$ cat src/rtl/pipe_hazard_ctrl.sv
// Pipeline hazard controller for a 5-stage in-order core.
// Detects load-use hazards between EX and ID, flushes on taken branches,
// and holds the front end while a multicycle multiply/divide runs, with
// a watchdog that forces release if the MDU never reports completion.
// All control outputs are Mealy: combinational from state and current inputs.
module pipe_hazard_ctrl #(
    parameter int MDU_TIMEOUT = 64,
    parameter int CNT_W       = 16
) (
    input  logic             clk_i,
    input  logic             rst_i,
    input  logic [4:0]       ifid_rs1,
    input  logic [4:0]       ifid_rs2,
    input  logic             ifid_use_rs2,
    input  logic [4:0]       idex_rd,
    input  logic             idex_memread,
    input  logic             branch_taken,
    input  logic             id_mdu_op,
    input  logic             mdu_done,
    output logic             pc_write,
    output logic             ifid_write,
    output logic             idex_bubble,
    output logic             ifid_flush,
    output logic             mdu_start,
    output logic             mdu_timeout,
    output logic [1:0]       state_o,
    output logic [CNT_W-1:0] stall_cnt
);

    // Timer only needs to reach MDU_TIMEOUT-1; keep it at least one bit wide.
    localparam int TMR_W = (MDU_TIMEOUT > 1) ? $clog2(MDU_TIMEOUT) : 1;
    localparam logic [TMR_W-1:0] TMR_LAST = TMR_W'(MDU_TIMEOUT - 1);
    localparam logic [CNT_W-1:0] CNT_MAX  = '1;

    localparam logic [1:0] ST_RUN      = 2'b00;
    localparam logic [1:0] ST_LU_STALL = 2'b01;
    localparam logic [1:0] ST_MDU_BUSY = 2'b10;

    logic [1:0]       state_q, state_d;
    logic [TMR_W-1:0] timer_q, timer_d;
    logic [CNT_W-1:0] stall_cnt_q, stall_cnt_d;
    logic             mdu_timeout_q, mdu_timeout_d;
    logic             load_use;

    // Load in EX writes a register the ID instruction actually reads (x0 never hazards).
    always_comb begin
        load_use = idex_memread && (idex_rd != 5'd0) &&
                   ((idex_rd == ifid_rs1) || (ifid_use_rs2 && (idex_rd == ifid_rs2)));
    end

    // Next-state, MDU timer/timeout and Mealy control outputs.
    always_comb begin
        state_d       = state_q;
        timer_d       = timer_q;
        mdu_timeout_d = mdu_timeout_q;
        pc_write      = 1'b1;
        ifid_write    = 1'b1;
        idex_bubble   = 1'b0;
        ifid_flush    = 1'b0;
        mdu_start     = 1'b0;

        case (state_q)
            ST_RUN: begin
                if (branch_taken) begin
                    // Wrong-path instructions in IF/ID and ID/EX are squashed;
                    // the PC still advances to the branch target.
                    ifid_flush  = 1'b1;
                    idex_bubble = 1'b1;
                end else if (load_use) begin
                    pc_write    = 1'b0;
                    ifid_write  = 1'b0;
                    idex_bubble = 1'b1;
                    state_d     = ST_LU_STALL;
                end else if (id_mdu_op) begin
                    mdu_start   = 1'b1;
                    pc_write    = 1'b0;
                    ifid_write  = 1'b0;
                    idex_bubble = 1'b1;
                    timer_d     = '0;
                    state_d     = ST_MDU_BUSY;
                end
            end

            ST_LU_STALL: begin
                // The load has moved on to MEM, so the hazard is resolved by
                // forwarding; only a taken branch can alter this cycle.
                if (branch_taken) begin
                    ifid_flush  = 1'b1;
                    idex_bubble = 1'b1;
                end
                state_d = ST_RUN;
            end

            ST_MDU_BUSY: begin
                // EX holds a bubble here, so branch_taken cannot be genuine.
                if (mdu_done) begin
                    state_d = ST_RUN;
                end else if (timer_q == TMR_LAST) begin
                    mdu_timeout_d = 1'b1;
                    state_d       = ST_RUN;
                end else begin
                    pc_write    = 1'b0;
                    ifid_write  = 1'b0;
                    idex_bubble = 1'b1;
                    timer_d     = timer_q + 1'b1;
                end
            end

            default: begin
                state_d = ST_RUN;
            end
        endcase

        // Hold the front end and inject bubbles while reset is asserted.
        if (!rst_i) begin
            pc_write    = 1'b0;
            ifid_write  = 1'b0;
            idex_bubble = 1'b1;
            ifid_flush  = 1'b0;
            mdu_start   = 1'b0;
        end
    end

    // Frozen-PC cycle counter, saturating at all-ones.
    always_comb begin
        stall_cnt_d = stall_cnt_q;
        if (!pc_write && (stall_cnt_q != CNT_MAX)) begin
            stall_cnt_d = stall_cnt_q + 1'b1;
        end
    end

    // State registers; asynchronous reset abandons any MDU operation.
    always_ff @(posedge clk_i or negedge rst_i) begin
        if (!rst_i) begin
            state_q       <= ST_RUN;
            timer_q       <= '0;
            stall_cnt_q   <= '0;
            mdu_timeout_q <= 1'b0;
        end else begin
            state_q       <= state_d;
            timer_q       <= timer_d;
            stall_cnt_q   <= stall_cnt_d;
            mdu_timeout_q <= mdu_timeout_d;
        end
    end

    assign state_o     = state_q;
    assign stall_cnt   = stall_cnt_q;
    assign mdu_timeout = mdu_timeout_q;

endmodule

$ cat config.mk
export PLATFORM = asap7
export DESIGN_NAME = pipe_hazard_ctrl
export DESIGN_NICKNAME = d
export VERILOG_FILES = /design/src/rtl/pipe_hazard_ctrl.sv
export SDC_FILE = /design/constraint.sdc
export NUM_CORES = 1
export LEC_CHECK = 0
export ABC_CLOCK_PERIOD_IN_PS = 470
export BUFFER_PORTS_ARGS = -buffer_cell BUFx4_ASAP7_75t_R
export CAP_MARGIN = 10
export CORE_ASPECT_RATIO = 0.75
export CORE_UTILIZATION = 54
export CORNER = TC
export DETAILED_ROUTE_END_ITERATION = 8
export PLACE_DENSITY = 0.84
export SYNTH_ARGS = -nofsm -noshare
export SYNTH_HDL_FRONTEND = slang
export SYNTH_SLANG_ARGS = --single-unit
$ cat constraint.sdc
# times in ps, capacitances in fF
create_clock -name clk_i -period 470 [get_ports clk_i]
set_clock_uncertainty 20 [all_clocks]
set_input_delay 70.5 -clock clk_i [delete_from_list [all_inputs] [get_ports clk_i]]
set_output_delay 70.5 -clock clk_i [all_outputs]
set_load 5 [all_outputs]
# After elaboration in Yosys (flattened, before gate mapping)
# Cells that the tools add are included.
# classes
multipliers,0
div,0
mux,33
n_reduce_logical,13
shifts,0
addsub,2
eq_ne,13
n_bitwise,1
magnitude_cmp,0
# ops
op,n
two-way mux 6 bit,5
two-way mux 1 bit,19
adder 16 x 1 -> 16 bit (second input constant),1
!= test 16 bit (second input constant),1
case mux 6 bit (2 select lines),1
equality test 5 bit,2
two-way mux 2 bit,5
!= test 2 bit (second input constant),5
adder 6 x 1 -> 6 bit (second input constant),1
equality test 6 bit (second input constant),1
!= test 3 bit (second input constant),2
AND reduction 3 bit,2
AND reduction 6 bit,1
nonzero test 5 bit,1
logical AND 1 bit,4
case mux 2 bit (2 select lines),1
case mux 1 bit (3 select lines),1
equality test 2 x 1 -> 1 bit (second input constant),1
equality test 2 bit (second input constant),1
logical NOT 2 bit,1
case mux 1 bit (2 select lines),1
nonzero test 2 bit,1
OR reduction 2 bit,1
logical NOT 1 bit,1
2 further kinds,2
# word_totals
n_memories,0
latchBits,0
ram_bits,0
output_inout_bits,24
mem_bits_ro,0
in_bits,22
reg_bits,25
wordCells,66

# Depth between registers and ports, before layout
# Gate-level depths: netlist of the first run.
# logic_depth
depth_word,10
depth_mapped,8
mapped_depth_nobuf,6

# Least setup slack after synthesis of the first run
# No wires, ideal clock.
# synth_path
path_kind,register to output
startpoint,register timer_q[0]
endpoint,output pc_write
required_ps,379.5
arrival_ps,304.2
path_slack_ps,75.3
path_stages_with_launch,7
path_buffers,2
cell_sequence,DFFASRHQNx1 OR3x2 OR4x1 AO221x1 AOI21x1 BUFx6f BUFx2
# synth_via
elab_chain_cells,5
# synth_lines
item,line,source
"start, declared",40,"logic [TMR_W-1:0] timer_q, timer_d;"
"start signal, assigned",141,timer_q <= timer_d;
equality test 6 bit,98,end else if (timer_q == TMR_LAST) begin
two-way mux 1 bit (2 in series),n/a,
case mux 1 bit (2 select lines),n/a,
two-way mux 1 bit,n/a,
"end, declared",20,"output logic pc_write,"
# Every way passes these cells.

# Worst setup path in the final report of the first run
# layout_path
startpoint,register timer_q[1]
endpoint,output ifid_write
# layout_via
elab_chain_cells,5
# layout_lines
item,line,source
equality test 6 bit,98,
two-way mux 1 bit,98,
two-way mux 1 bit,96,if (mdu_done) begin
case mux 1 bit (2 select lines),62,case (state_q)
two-way mux 1 bit,115,if (!rst_i) begin
"end, declared",21,"output logic ifid_write,"
# Every way passes these cells.

==> results of run 1 <==
## metrics by stage
stage / utilization, % / instances / setup slack, ps / hold WS (ps)
after floorplan: - / 188 / 75.3 / 29.3
after global placement: 73.0 / 270 / 58.6 / 37.7
after detailed placement: 73.0 / 270 / 55.5 / 38.1
after CTS: 74.3 / 275 / 10.9 / 2.67
after global routing: 74.9 / 278 / 0.593 / 0.0453
final: 74.9 / 278 / 14.8 / 0.995
## power breakdown
group / switching (mW) / internal (mW)
sequential: 0.0162 / 0.0779
combinational: 0.0675 / 0.0657
clock: 0.0190 / 0.0155
## routing by layer
| layer | vias to the layer above | part of all wire, % | track usage, % |
|---|---|---|---|
| M3 | 130 | 47 | 14.3 |
| M5 | 0 | 5.3 | 2.67 |
| M7 | - | 0 | 0 |
| M1 | 665 | - | - |
| M6 | 0 | 0 | 0 |
| M4 | 28 | 13 | 3.94 |
| M2 | 886 | 34 | 16.1 |
## cell usage in the layout (no fill, tap or decap), types with 2 or more instances in the layout
master	count
OA21x2_ASAP7_75t_R	5
AND3x1_ASAP7_75t_R	6
BUFx2_ASAP7_75t_R	3
OR2x4_ASAP7_75t_R	2
AND2x2_ASAP7_75t_R	8
XNOR2x2_ASAP7_75t_R	18
BUFx4_ASAP7_75t_R	45
XNOR2x1_ASAP7_75t_R	5
AO221x1_ASAP7_75t_R	2
OR3x2_ASAP7_75t_R	2
OR2x2_ASAP7_75t_R	2
INVx1_ASAP7_75t_R	28
AOI21x1_ASAP7_75t_R	6
BUFx3_ASAP7_75t_R	6
NAND2x1_ASAP7_75t_R	3
OR4x2_ASAP7_75t_R	7
AO21x1_ASAP7_75t_R	7
TIEHIx1_ASAP7_75t_R	25
NOR2x1_ASAP7_75t_R	6
DFFASRHQNx1_ASAP7_75t_R	25
OR3x1_ASAP7_75t_R	12
OR5x2_ASAP7_75t_R	3
OR4x1_ASAP7_75t_R	3
## layout make-up
cell class | instances | area, sq um | share of cell area, %
tap | 40 | 1.17 | 3.81
tie | 25 | 1.09 | 3.58
multi-input combinational | 105 | 12.1 | 39.5
inverter | 28 | 1.22 | 4.01
sequential | 25 | 9.48 | 31.0
timing repair buffer | 51 | 5.12 | 16.7
clock buffer | 4 | 0.423 | 1.38
## cells by family after synthesis
logic type      count (synthesis)  synth area share [%]
simple gates                   58                  24.4
flops                          25                  40.6
xor+xnor                       23                  16.1
buf+inv                        33                  7.44
other cells                     1                 0.188
compound gates                 24                  11.3
## worst max-delay path, cell delays in order, from the launching register on
cell	delay (ps)
DFFASRHQNx1_ASAP7_75t_R	79
OR3x2_ASAP7_75t_R	51
OR4x1_ASAP7_75t_R	53
AO221x1_ASAP7_75t_R	39
AOI21x1_ASAP7_75t_R	40
BUFx4_ASAP7_75t_R	48
## state kept, by name, indices dropped and copies added, names as in the netlist
register and flops:
timer_q 6, stall_cnt 16, state_o 2, mdu_timeout 1
## worst paths after layout
| path | to | slack, ps | depth (start not counted) |
|---|---|---|---|
| worst min register to register | timer_q[5] | 35 | 1 |
| worst max register to register | stall_cnt[3] | 79 | 6 |
| max in group asynchronous | stall_cnt[5] | 403 | 1 |
| min in group clk_i | timer_q[5] | 32 | 4 |
| worst min-delay path | state_o[1] | 1 | 1 |
| worst max-delay path | ifid_write | 15 | 5 |
==> impl_metrics.prom, run 1 <==
# TYPE chip_impl_metric gauge
chip_impl_metric{name="ctsResizeCount",unit=""} 0
chip_impl_metric{name="worst-endpoint-arrival",unit="ps"} 365
chip_impl_metric{name="clock-sinks",unit=""} 25
chip_impl_metric{name="timing_max_transition_violations_final",unit=""} 0
chip_impl_metric{name="timing.critical_path.fanout_max",unit=""} 11
chip_impl_metric{name="gp_congestion",unit=""} 0.522
chip_impl_metric{name="drt-initial-drc-count",unit=""} 40
chip_impl_metric{name="clk_transition_reported_paths",unit="ps"} 44
chip_impl_metric{name="setup_violations",unit=""} 0
chip_impl_metric{name="final.fill_count",unit=""} 208
chip_impl_metric{name="final.min_clock_period",unit="ps"} 455
chip_impl_metric{name="max-slew-margin-rel",unit="%"} 70.9
chip_impl_metric{name="post_cts.repair.setup_buffers",unit=""} 1
chip_impl_metric{name="initial_utilization",unit="%"} 57.1
chip_impl_metric{name="wirelength_per_cell",unit="um"} 1.57
chip_impl_info{name="synth.area.top_cells",value="DFFASRHQNx1_ASAP7_75t_R (41%), XNOR2x2_ASAP7_75t_R (12%), INVx1_ASAP7_75t_R (5.3%)"} 1
chip_impl_info{name="worst_setup_path_startpoint",value="timer_q[1]"} 1
chip_impl_metric{name="finish.instance_area",unit="sq um"} 30.6
chip_impl_metric{name="post-dp-hpwl",unit="um"} 349
chip_impl_metric{name="maximum_number_of_pins_on_one_net_before_global_route_repair",unit=""} 28
chip_impl_info{name="critical_path.reg2reg.startpoint",value="stall_cnt[0]"} 1
chip_impl_metric{name="grt_pass1_vias",unit=""} 1647
chip_impl_metric{name="routed_wirelength",unit="um"} 437
chip_impl_info{name="worstHoldPathType",value="primary input to asynchronous set/reset pin"} 1
chip_impl_metric{name="antennaDiodeCount",unit=""} 0
chip_impl_metric{name="setup-tns-final",unit="ps"} 0
chip_impl_metric{name="synth_cell_type_count",unit=""} 32
chip_impl_metric{name="place_area",unit="sq um"} 29.8
chip_impl_metric{name="die_h",unit="um"} 7.69
chip_impl_metric{name="measured_slew_at_the_worst_slew_check_pin",unit="ps"} 93.1
chip_impl_metric{name="holdBufCountCts",unit=""} 0
chip_impl_metric{name="post_synth_instance_area",unit="sq um"} 23.3
chip_impl_info{name="synth.most_common_cell",value="INVx1_ASAP7_75t_R"} 1
chip_impl_metric{name="syn-mean-instance-area",unit="sq um"} 0.142
chip_impl_metric{name="cts_inserted_buffers",unit=""} 3
chip_impl_metric{name="via_per_inst",unit=""} 6.15
chip_impl_metric{name="grt_first_pass_wirelength",unit="um"} 708
chip_impl_info{name="cp-end-kind",value="primary output"} 1
chip_impl_metric{name="rows",unit=""} 20
chip_impl_metric{name="h_tree_levels",unit=""} 1
chip_impl_metric{name="die-area",unit="sq um"} 73.8
chip_impl_metric{name="ys_async_sr_fraction",unit="%"} 100
chip_impl_metric{name="max_clock_freq",unit="GHz"} 2.20
chip_impl_metric{name="total_leakage_power",unit="nW"} 22.7
chip_impl_metric{name="period_share",unit="%"} 96.9
chip_impl_metric{name="core_area",unit="sq um"} 40.8
chip_impl_metric{name="yosysSeqAreaShare",unit="%"} 40.6
chip_impl_metric{name="dr_total_vias",unit=""} 1709
chip_impl_info{name="run_status",value="finished clean"} 1
chip_impl_metric{name="grt-ovfl-total",unit=""} 0
chip_impl_metric{name="final_hold_viol_count",unit=""} 0
chip_impl_metric{name="drt_pass1_iterations",unit=""} 3
chip_impl_info{name="grt_setup_unrepaired",value="no"} 1
chip_impl_metric{name="wl_m3",unit="um"} 206
chip_impl_metric{name="power",unit="uW"} 262
chip_impl_metric{name="detail-route-antenna-nets",unit=""} 0
chip_impl_metric{name="detail_route.wirelength.m2",unit="um"} 150
chip_impl_metric{name="total_routing_usage_gr",unit="%"} 7.48
chip_impl_metric{name="final_layout_size_suffix_gt1_share",unit="%"} 43.7
chip_impl_metric{name="buffer_ports.inserted",unit=""} 45
chip_impl_info{name="synth-main-ff-cell",value="DFFASRHQNx1_ASAP7_75t_R"} 1
chip_impl_info{name="kind_of_critical_path",value="flop to primary output"} 1
chip_impl_metric{name="yosysWarningCount",unit=""} 1
chip_impl_metric{name="drv_cap",unit=""} 0
chip_impl_metric{name="area_growth",unit="%"} 31.1
chip_impl_metric{name="die_x",unit="um"} 9.59
chip_impl_metric{name="clock_insertion_delay_at_the_later_pin_of_the_skew_report",unit="ps"} 51
chip_impl_info{name="cts.root.buffer_cell",value="BUFx2_ASAP7_75t_R"} 1
chip_impl_metric{name="power_per_cell_area",unit="mW/mm^2"} 8560
chip_impl_metric{name="cp.required",unit="ps"} 380
chip_impl_metric{name="ios",unit=""} 46
chip_impl_metric{name="drcViolationCount",unit=""} 0
chip_impl_info{name="cp_launch_type",value="flop"} 1
chip_impl_info{name="ys_top_cells_by_count",value="INVx1_ASAP7_75t_R (28), DFFASRHQNx1_ASAP7_75t_R (25), XNOR2x2_ASAP7_75t_R (18), OR3x1_ASAP7_75t_R (12), AND2x2_ASAP7_75t_R (8)"} 1
chip_impl_metric{name="ys_ff_latch",unit=""} 25
chip_impl_metric{name="clockBufferDepth",unit=""} 2
chip_impl_metric{name="ir_worst_vdd",unit="mV"} 3.48
chip_impl_metric{name="synthesis.instances",unit=""} 164
chip_impl_metric{name="synth_top_cell_area_share",unit="%"} 40.6
chip_impl_info{name="cts_tree",value="built"} 1
chip_impl_info{name="netlist.top_cell.by_area",value="DFFASRHQNx1_ASAP7_75t_R"} 1
chip_impl_metric{name="final_layout_net_count",unit=""} 261
chip_impl_metric{name="detail_route_m4_wl",unit="um"} 56
No activity file was read; power rests on OpenSTA's default activity.
==> run 2, diff against run 1 <==
Settings changed: ABC_CLOCK_PERIOD_IN_PS 470 to 430.
Clock period 470 ps to 430 ps, I/O delays scaled along.
==> impl_metrics.prom, run 2 (synthesized netlist as in run 1, its figures left out) <==
# TYPE chip_impl_metric gauge
chip_impl_metric{name="power_per_cell_area",unit="mW/mm^2"} 9320
chip_impl_metric{name="detail_route.wirelength.m2",unit="um"} 157
chip_impl_info{name="run_status",value="finished clean"} 1
chip_impl_metric{name="drt_pass1_iterations",unit=""} 3
chip_impl_metric{name="final_layout_size_suffix_gt1_share",unit="%"} 43.9
chip_impl_info{name="layout_common_cells",value="BUFx4_ASAP7_75t_R (45), INVx1_ASAP7_75t_R (28), DFFASRHQNx1_ASAP7_75t_R (25), TIEHIx1_ASAP7_75t_R (25), XNOR2x2_ASAP7_75t_R (18)"} 1
chip_impl_info{name="cp-end-kind",value="primary output"} 1
chip_impl_metric{name="wl_m3",unit="um"} 189
chip_impl_metric{name="instances_no_fill",unit=""} 279
chip_impl_metric{name="drcViolationCount",unit=""} 0
chip_impl_metric{name="final_layout_net_count",unit=""} 262
chip_impl_metric{name="timing_max_transition_violations_final",unit=""} 0
chip_impl_metric{name="h_tree_levels",unit=""} 1
chip_impl_metric{name="largest_register_ffs",unit=""} 16
chip_impl_metric{name="area_growth",unit="%"} 31.4
chip_impl_metric{name="cp.required",unit="ps"} 346
chip_impl_metric{name="fin_worst_hold_slack",unit="ps"} 9.03
chip_impl_info{name="cts.root.buffer_cell",value="BUFx2_ASAP7_75t_R"} 1
chip_impl_info{name="cp_launch_type",value="flop"} 1
chip_impl_info{name="kind_of_critical_path",value="flop to primary output"} 1
chip_impl_metric{name="final_hold_viol_count",unit=""} 0
chip_impl_metric{name="setup_violations",unit=""} 0
chip_impl_metric{name="max-slew-margin-rel",unit="%"} 70.9
chip_impl_metric{name="maximum_number_of_pins_on_one_net_before_global_route_repair",unit=""} 28
chip_impl_metric{name="die-area",unit="sq um"} 73.8
chip_impl_info{name="worstHoldPathType",value="primary input to asynchronous set/reset pin"} 1
chip_impl_info{name="cts_tree",value="built"} 1
chip_impl_metric{name="die_h",unit="um"} 7.69
chip_impl_metric{name="cts_inserted_buffers",unit=""} 3
chip_impl_metric{name="clockBufferDepth",unit=""} 2
chip_impl_info{name="grt_setup_unrepaired",value="no"} 1
chip_impl_metric{name="measured_slew_at_the_worst_slew_check_pin",unit="ps"} 93.0
chip_impl_metric{name="clock_insertion_delay_at_the_later_pin_of_the_skew_report",unit="ps"} 51
chip_impl_metric{name="antennaDiodeCount",unit=""} 0
chip_impl_metric{name="clock-sinks",unit=""} 25
chip_impl_metric{name="grt_first_pass_wirelength",unit="um"} 729
chip_impl_metric{name="max_clock_freq",unit="GHz"} 2.41
chip_impl_metric{name="die_x",unit="um"} 9.59
chip_impl_metric{name="dr_total_vias",unit=""} 1711
chip_impl_metric{name="gp_congestion",unit=""} 0.535
chip_impl_metric{name="power",unit="uW"} 286
chip_impl_metric{name="ios",unit=""} 46
chip_impl_metric{name="clk_transition_reported_paths",unit="ps"} 42
chip_impl_metric{name="final.min_clock_period",unit="ps"} 416
chip_impl_metric{name="place_area",unit="sq um"} 30.0
chip_impl_metric{name="wirelength_per_cell",unit="um"} 1.52
chip_impl_metric{name="place.detailed.instances",unit=""} 272
chip_impl_metric{name="detail-route-antenna-nets",unit=""} 0
chip_impl_metric{name="routed_wirelength",unit="um"} 423
chip_impl_metric{name="rows",unit=""} 20
chip_impl_metric{name="detail_route_m4_wl",unit="um"} 54
chip_impl_metric{name="setup-tns-final",unit="ps"} 0
chip_impl_metric{name="total_leakage_power",unit="nW"} 22.7
chip_impl_metric{name="post-dp-hpwl",unit="um"} 348
chip_impl_metric{name="buffer_ports.inserted",unit=""} 45
chip_impl_metric{name="ctsResizeCount",unit=""} 0
chip_impl_metric{name="period_share",unit="%"} 96.7
chip_impl_metric{name="drv_cap",unit=""} 0
chip_impl_metric{name="initial_utilization",unit="%"} 57.1
chip_impl_metric{name="total_routing_usage_gr",unit="%"} 7.78
chip_impl_metric{name="final.fill_count",unit=""} 219
chip_impl_metric{name="grt_pass1_vias",unit=""} 1614
chip_impl_metric{name="timing.critical_path.fanout_max",unit=""} 6
chip_impl_metric{name="finish.instance_area",unit="sq um"} 30.6
chip_impl_metric{name="worst-endpoint-arrival",unit="ps"} 331
chip_impl_metric{name="core_area",unit="sq um"} 40.8
chip_impl_info{name="mostFrequentLayoutCell",value="BUFx4_ASAP7_75t_R"} 1
chip_impl_metric{name="grt-ovfl-total",unit=""} 0
chip_impl_metric{name="via_per_inst",unit=""} 6.13
chip_impl_metric{name="drt-initial-drc-count",unit=""} 64
chip_impl_metric{name="ir_worst_vdd",unit="mV"} 3.48
chip_impl_info{name="dr.max_layer_used",value="M5"} 1
run 2: cell type report:
type	instances	area, sq um	area share (%)
clock buffer	4	0.423	1.38
inverter	28	1.22	4.00
multi-input combinational	105	12.1	39.4
sequential	25	9.48	30.9
tap	40	1.17	3.81
tie	25	1.09	3.57
timing repair buffer	52	5.19	16.9
run 2: worst paths after layout:
path	start	end	slack [ps]	cells past startpoint
min in group clk_i	id_mdu_op	timer_q[5]	25	4
max in group asynchronous	rst_i	stall_cnt[13]	353	2
min reg2reg	stall_cnt[15]	stall_cnt[15]	37	1
min	rst_i	state_o[1]	9	2
max	timer_q[1]	pc_write	14	5
max reg2reg	stall_cnt[1]	stall_cnt[9]	51	6
run 2: report_power, final:
part           switching, mW  internal, mW  leakage (nW)  total (mW)
registers             0.0158        0.0852          4.24       0.101
clock network         0.0202        0.0170         0.512      0.0372
logic                 0.0748        0.0727          18.0       0.148
run 2: per-layer routing:
| metal | up-vias | GRT usage (%) |
|---|---|---|
| M1 | 664 | - |
| M2 | 890 | 17.9 |
| M3 | 128 | 14.3 |
| M4 | 29 | 3.42 |
| M5 | 0 | 2.91 |
| M6 | 0 | 0 |
| M7 | - | 0 |
run 2: metrics by stage:
stage	utilization, %	setup slack [ps]
finish	75.1	14.4
global route	75.1	3.88
CTS	75.1	14.6
detailed placement	73.4	31.9
global placement	73.4	36.5
floorplan	-	41.3
run 2: critical path: stages (launching register included):
cell and delay, ps:
DFFASRHQNx1_ASAP7_75t_R 76, OR3x2_ASAP7_75t_R 51, OR4x1_ASAP7_75t_R 53, AO221x1_ASAP7_75t_R 38, AOI21x1_ASAP7_75t_R 23, BUFx4_ASAP7_75t_R 37
run 2: repair_timing:
action                     CTS  global route
hold endpoints to repair    25             0
setup endpoints to repair    2             0
setup buffers                2             0
hold buffers                 1             0
==> run 3, diff against run 2 <==
Settings changed: ABC_CLOCK_PERIOD_IN_PS 430 to 410.
Clock period 430 ps to 410 ps, I/O delays scaled along.
==> impl_metrics.prom, run 3 (synthesized netlist as in run 1, its figures left out) <==
# TYPE chip_impl_metric gauge
chip_impl_metric{name="timing.critical_path.fanout_max",unit=""} 5
chip_impl_metric{name="max-slew-margin-rel",unit="%"} 70.9
chip_impl_info{name="cts.root.buffer_cell",value="BUFx2_ASAP7_75t_R"} 1
chip_impl_metric{name="final.min_clock_period",unit="ps"} 403
chip_impl_metric{name="post-dp-hpwl",unit="um"} 348
chip_impl_metric{name="timing_max_transition_violations_final",unit=""} 0
chip_impl_metric{name="die-area",unit="sq um"} 73.8
chip_impl_metric{name="seq_power_share",unit="%"} 35.1
chip_impl_metric{name="gp_congestion",unit=""} 0.521
chip_impl_metric{name="clock_insertion_delay_at_the_later_pin_of_the_skew_report",unit="ps"} 50
chip_impl_metric{name="power_per_cell_area",unit="mW/mm^2"} 9520
chip_impl_info{name="r2r_end",value="stall_cnt[9]"} 1
chip_impl_metric{name="final_core_utilization",unit="%"} 77.6
chip_impl_info{name="kind_of_critical_path",value="flop to primary output"} 1
chip_impl_info{name="grt_setup_unrepaired",value="yes"} 1
chip_impl_metric{name="swShare",unit="%"} 39.5
chip_impl_metric{name="largest_register_ffs",unit=""} 16
chip_impl_metric{name="buffer_ports.inserted",unit=""} 45
chip_impl_metric{name="drt-initial-drc-count",unit=""} 29
chip_impl_metric{name="final_hold_viol_count",unit=""} 0
chip_impl_metric{name="cts_inserted_buffers",unit=""} 3
chip_impl_metric{name="fin_worst_hold_slack",unit="ps"} 10.1
chip_impl_metric{name="die_h",unit="um"} 7.69
chip_impl_metric{name="place_area",unit="sq um"} 30.0
chip_impl_metric{name="max_clock_freq",unit="GHz"} 2.48
chip_impl_metric{name="final_setup_margin",unit="ps"} 6.86
chip_impl_metric{name="drt_pass1_iterations",unit=""} 4
chip_impl_metric{name="dp_slack",unit="ps"} 30.5
chip_impl_metric{name="die_x",unit="um"} 9.59
chip_impl_metric{name="timing.reg2reg.worst_path_depth",unit=""} 6
chip_impl_metric{name="setup-tns-final",unit="ps"} 0
chip_impl_metric{name="power.combinational.fraction",unit="%"} 54.7
chip_impl_metric{name="internal_power",unit="uW"} 183
chip_impl_metric{name="ir_worst_vdd",unit="mV"} 4.01
chip_impl_metric{name="clock-sinks",unit=""} 25
chip_impl_info{name="layout_common_cells",value="BUFx4_ASAP7_75t_R (45), INVx1_ASAP7_75t_R (28), DFFASRHQNx1_ASAP7_75t_R (25), TIEHIx1_ASAP7_75t_R (25), XNOR2x2_ASAP7_75t_R (18)"} 1
chip_impl_metric{name="via_per_inst",unit=""} 6.26
chip_impl_info{name="run_status",value="finished clean"} 1
chip_impl_metric{name="power.net_switching",unit="uW"} 119
chip_impl_metric{name="r2r_slack",unit="ps"} 31
chip_impl_metric{name="maximum_number_of_pins_on_one_net_before_global_route_repair",unit=""} 28
chip_impl_metric{name="core_area",unit="sq um"} 40.8
chip_impl_metric{name="ios",unit=""} 46
chip_impl_metric{name="drv_cap",unit=""} 0
chip_impl_info{name="mostFrequentLayoutCell",value="BUFx4_ASAP7_75t_R"} 1
chip_impl_metric{name="rows",unit=""} 20
chip_impl_metric{name="total_routing_usage_gr",unit="%"} 7.75
chip_impl_info{name="worstHoldPathType",value="primary input to asynchronous set/reset pin"} 1
chip_impl_info{name="cp_launch_type",value="flop"} 1
chip_impl_metric{name="period_share",unit="%"} 98.3
chip_impl_metric{name="grt_first_pass_wirelength",unit="um"} 726
chip_impl_metric{name="p_clk_share",unit="%"} 10.2
chip_impl_metric{name="drcViolationCount",unit=""} 0
chip_impl_metric{name="setup_violations",unit=""} 0
chip_impl_info{name="critical_path.reg2reg.startpoint",value="stall_cnt[1]"} 1
chip_impl_metric{name="clockBufferDepth",unit=""} 2
chip_impl_metric{name="clk_transition_reported_paths",unit="ps"} 41
chip_impl_metric{name="initial_utilization",unit="%"} 57.1
chip_impl_metric{name="detail-route-antenna-nets",unit=""} 0
chip_impl_metric{name="routed_wirelength",unit="um"} 449
chip_impl_metric{name="grt_pass1_vias",unit=""} 1657
chip_impl_metric{name="measured_slew_at_the_worst_slew_check_pin",unit="ps"} 93.1
chip_impl_metric{name="total_leakage_power",unit="nW"} 24.3
chip_impl_metric{name="finish.instance_area",unit="sq um"} 31.7
chip_impl_metric{name="worst-endpoint-arrival",unit="ps"} 322
chip_impl_metric{name="final_layout_net_count",unit=""} 275
chip_impl_info{name="cts_tree",value="built"} 1
chip_impl_metric{name="antennaDiodeCount",unit=""} 0
chip_impl_metric{name="dr_total_vias",unit=""} 1828
chip_impl_metric{name="final_layout_size_suffix_gt1_share",unit="%"} 46.8
chip_impl_metric{name="area_growth",unit="%"} 35.9
chip_impl_metric{name="h_tree_levels",unit=""} 1
chip_impl_metric{name="wirelength_per_cell",unit="um"} 1.54
chip_impl_metric{name="cp.required",unit="ps"} 329
chip_impl_metric{name="grt-ovfl-total",unit=""} 0
chip_impl_info{name="cp-end-kind",value="primary output"} 1
==> run 3: cell types whose count changed in the layout (fill, tap and decap cells not counted) <==
cell | before | now
BUFx3_ASAP7_75t_R | 6 | 17
BUFx10_ASAP7_75t_R | 1 | 0
BUFx6f_ASAP7_75t_R | 0 | 1
BUFx2_ASAP7_75t_R | 4 | 6
==> run 3: final cells by class <==
class                           instances  area (sq um)
Tap cell                               40          1.17
Clock buffer                            4         0.292
Inverter                               28          1.22
Sequential cell                        25          9.48
Tie cell                               25          1.09
Multi-Input combinational cell        105          12.1
Timing Repair Buffer                   65          6.37
Fill cell                             218          9.13
==> run 3: through the flow <==
step,cells,power (mW)
floorplan,188,0.214
global placement,272,0.261
detailed placement,272,0.263
CTS,280,0.296
global route,292,0.312
finish,292,0.302
==> run 3: layer usage <==
layer  up-vias  global-route usage, %  routed length, um
M4          28                   3.77                 70
M7           -                      0                  0
M2         949                   17.5                155
M6           0                      0                  0
M3         160                   14.2                199
M5           0                   3.08                 24
M1         691                      -                  -
==> run 3: worst max-delay path by stage <==
stage	endpoint	depth (start not counted)	startpoint
detailed placement	stall_cnt[3]	8	idex_rd[4]
global route	pc_write	6	timer_q[2]
finish	pc_write	6	timer_q[0]
floorplan	pc_write	6	timer_q[0]
CTS	pc_write	6	timer_q[0]
global placement	stall_cnt[3]	8	idex_rd[4]
==> run 3: worst max-delay path: stages, from the launching register on <==
cell and delay [ps]:
DFFASRHQNx1_ASAP7_75t_R 71, OR3x2_ASAP7_75t_R 43, OR4x1_ASAP7_75t_R 50, AO221x1_ASAP7_75t_R 36, AOI21x1_ASAP7_75t_R 18, BUFx6f_ASAP7_75t_R 22
BUFx4_ASAP7_75t_R 29
==> run 3: power by group through the flow <==
stage / logic [mW] / registers, mW / clock network (mW)
floorplan: 0.106 / 0.108 / 0
global placement: 0.153 / 0.108 / 0
detailed placement: 0.155 / 0.109 / 0
CTS: 0.160 / 0.105 / 0.0311
global route: 0.172 / 0.107 / 0.0333
finish: 0.165 / 0.106 / 0.0309
==> run 3: timing repair <==
item                       CTS  global route
pin swaps                    2             3
setup endpoints to repair    2             2
hold buffers                 1             0
gates resized for setup      3             0
setup buffers                3            11
gates cloned                 0             1
hold endpoints to repair    25             0
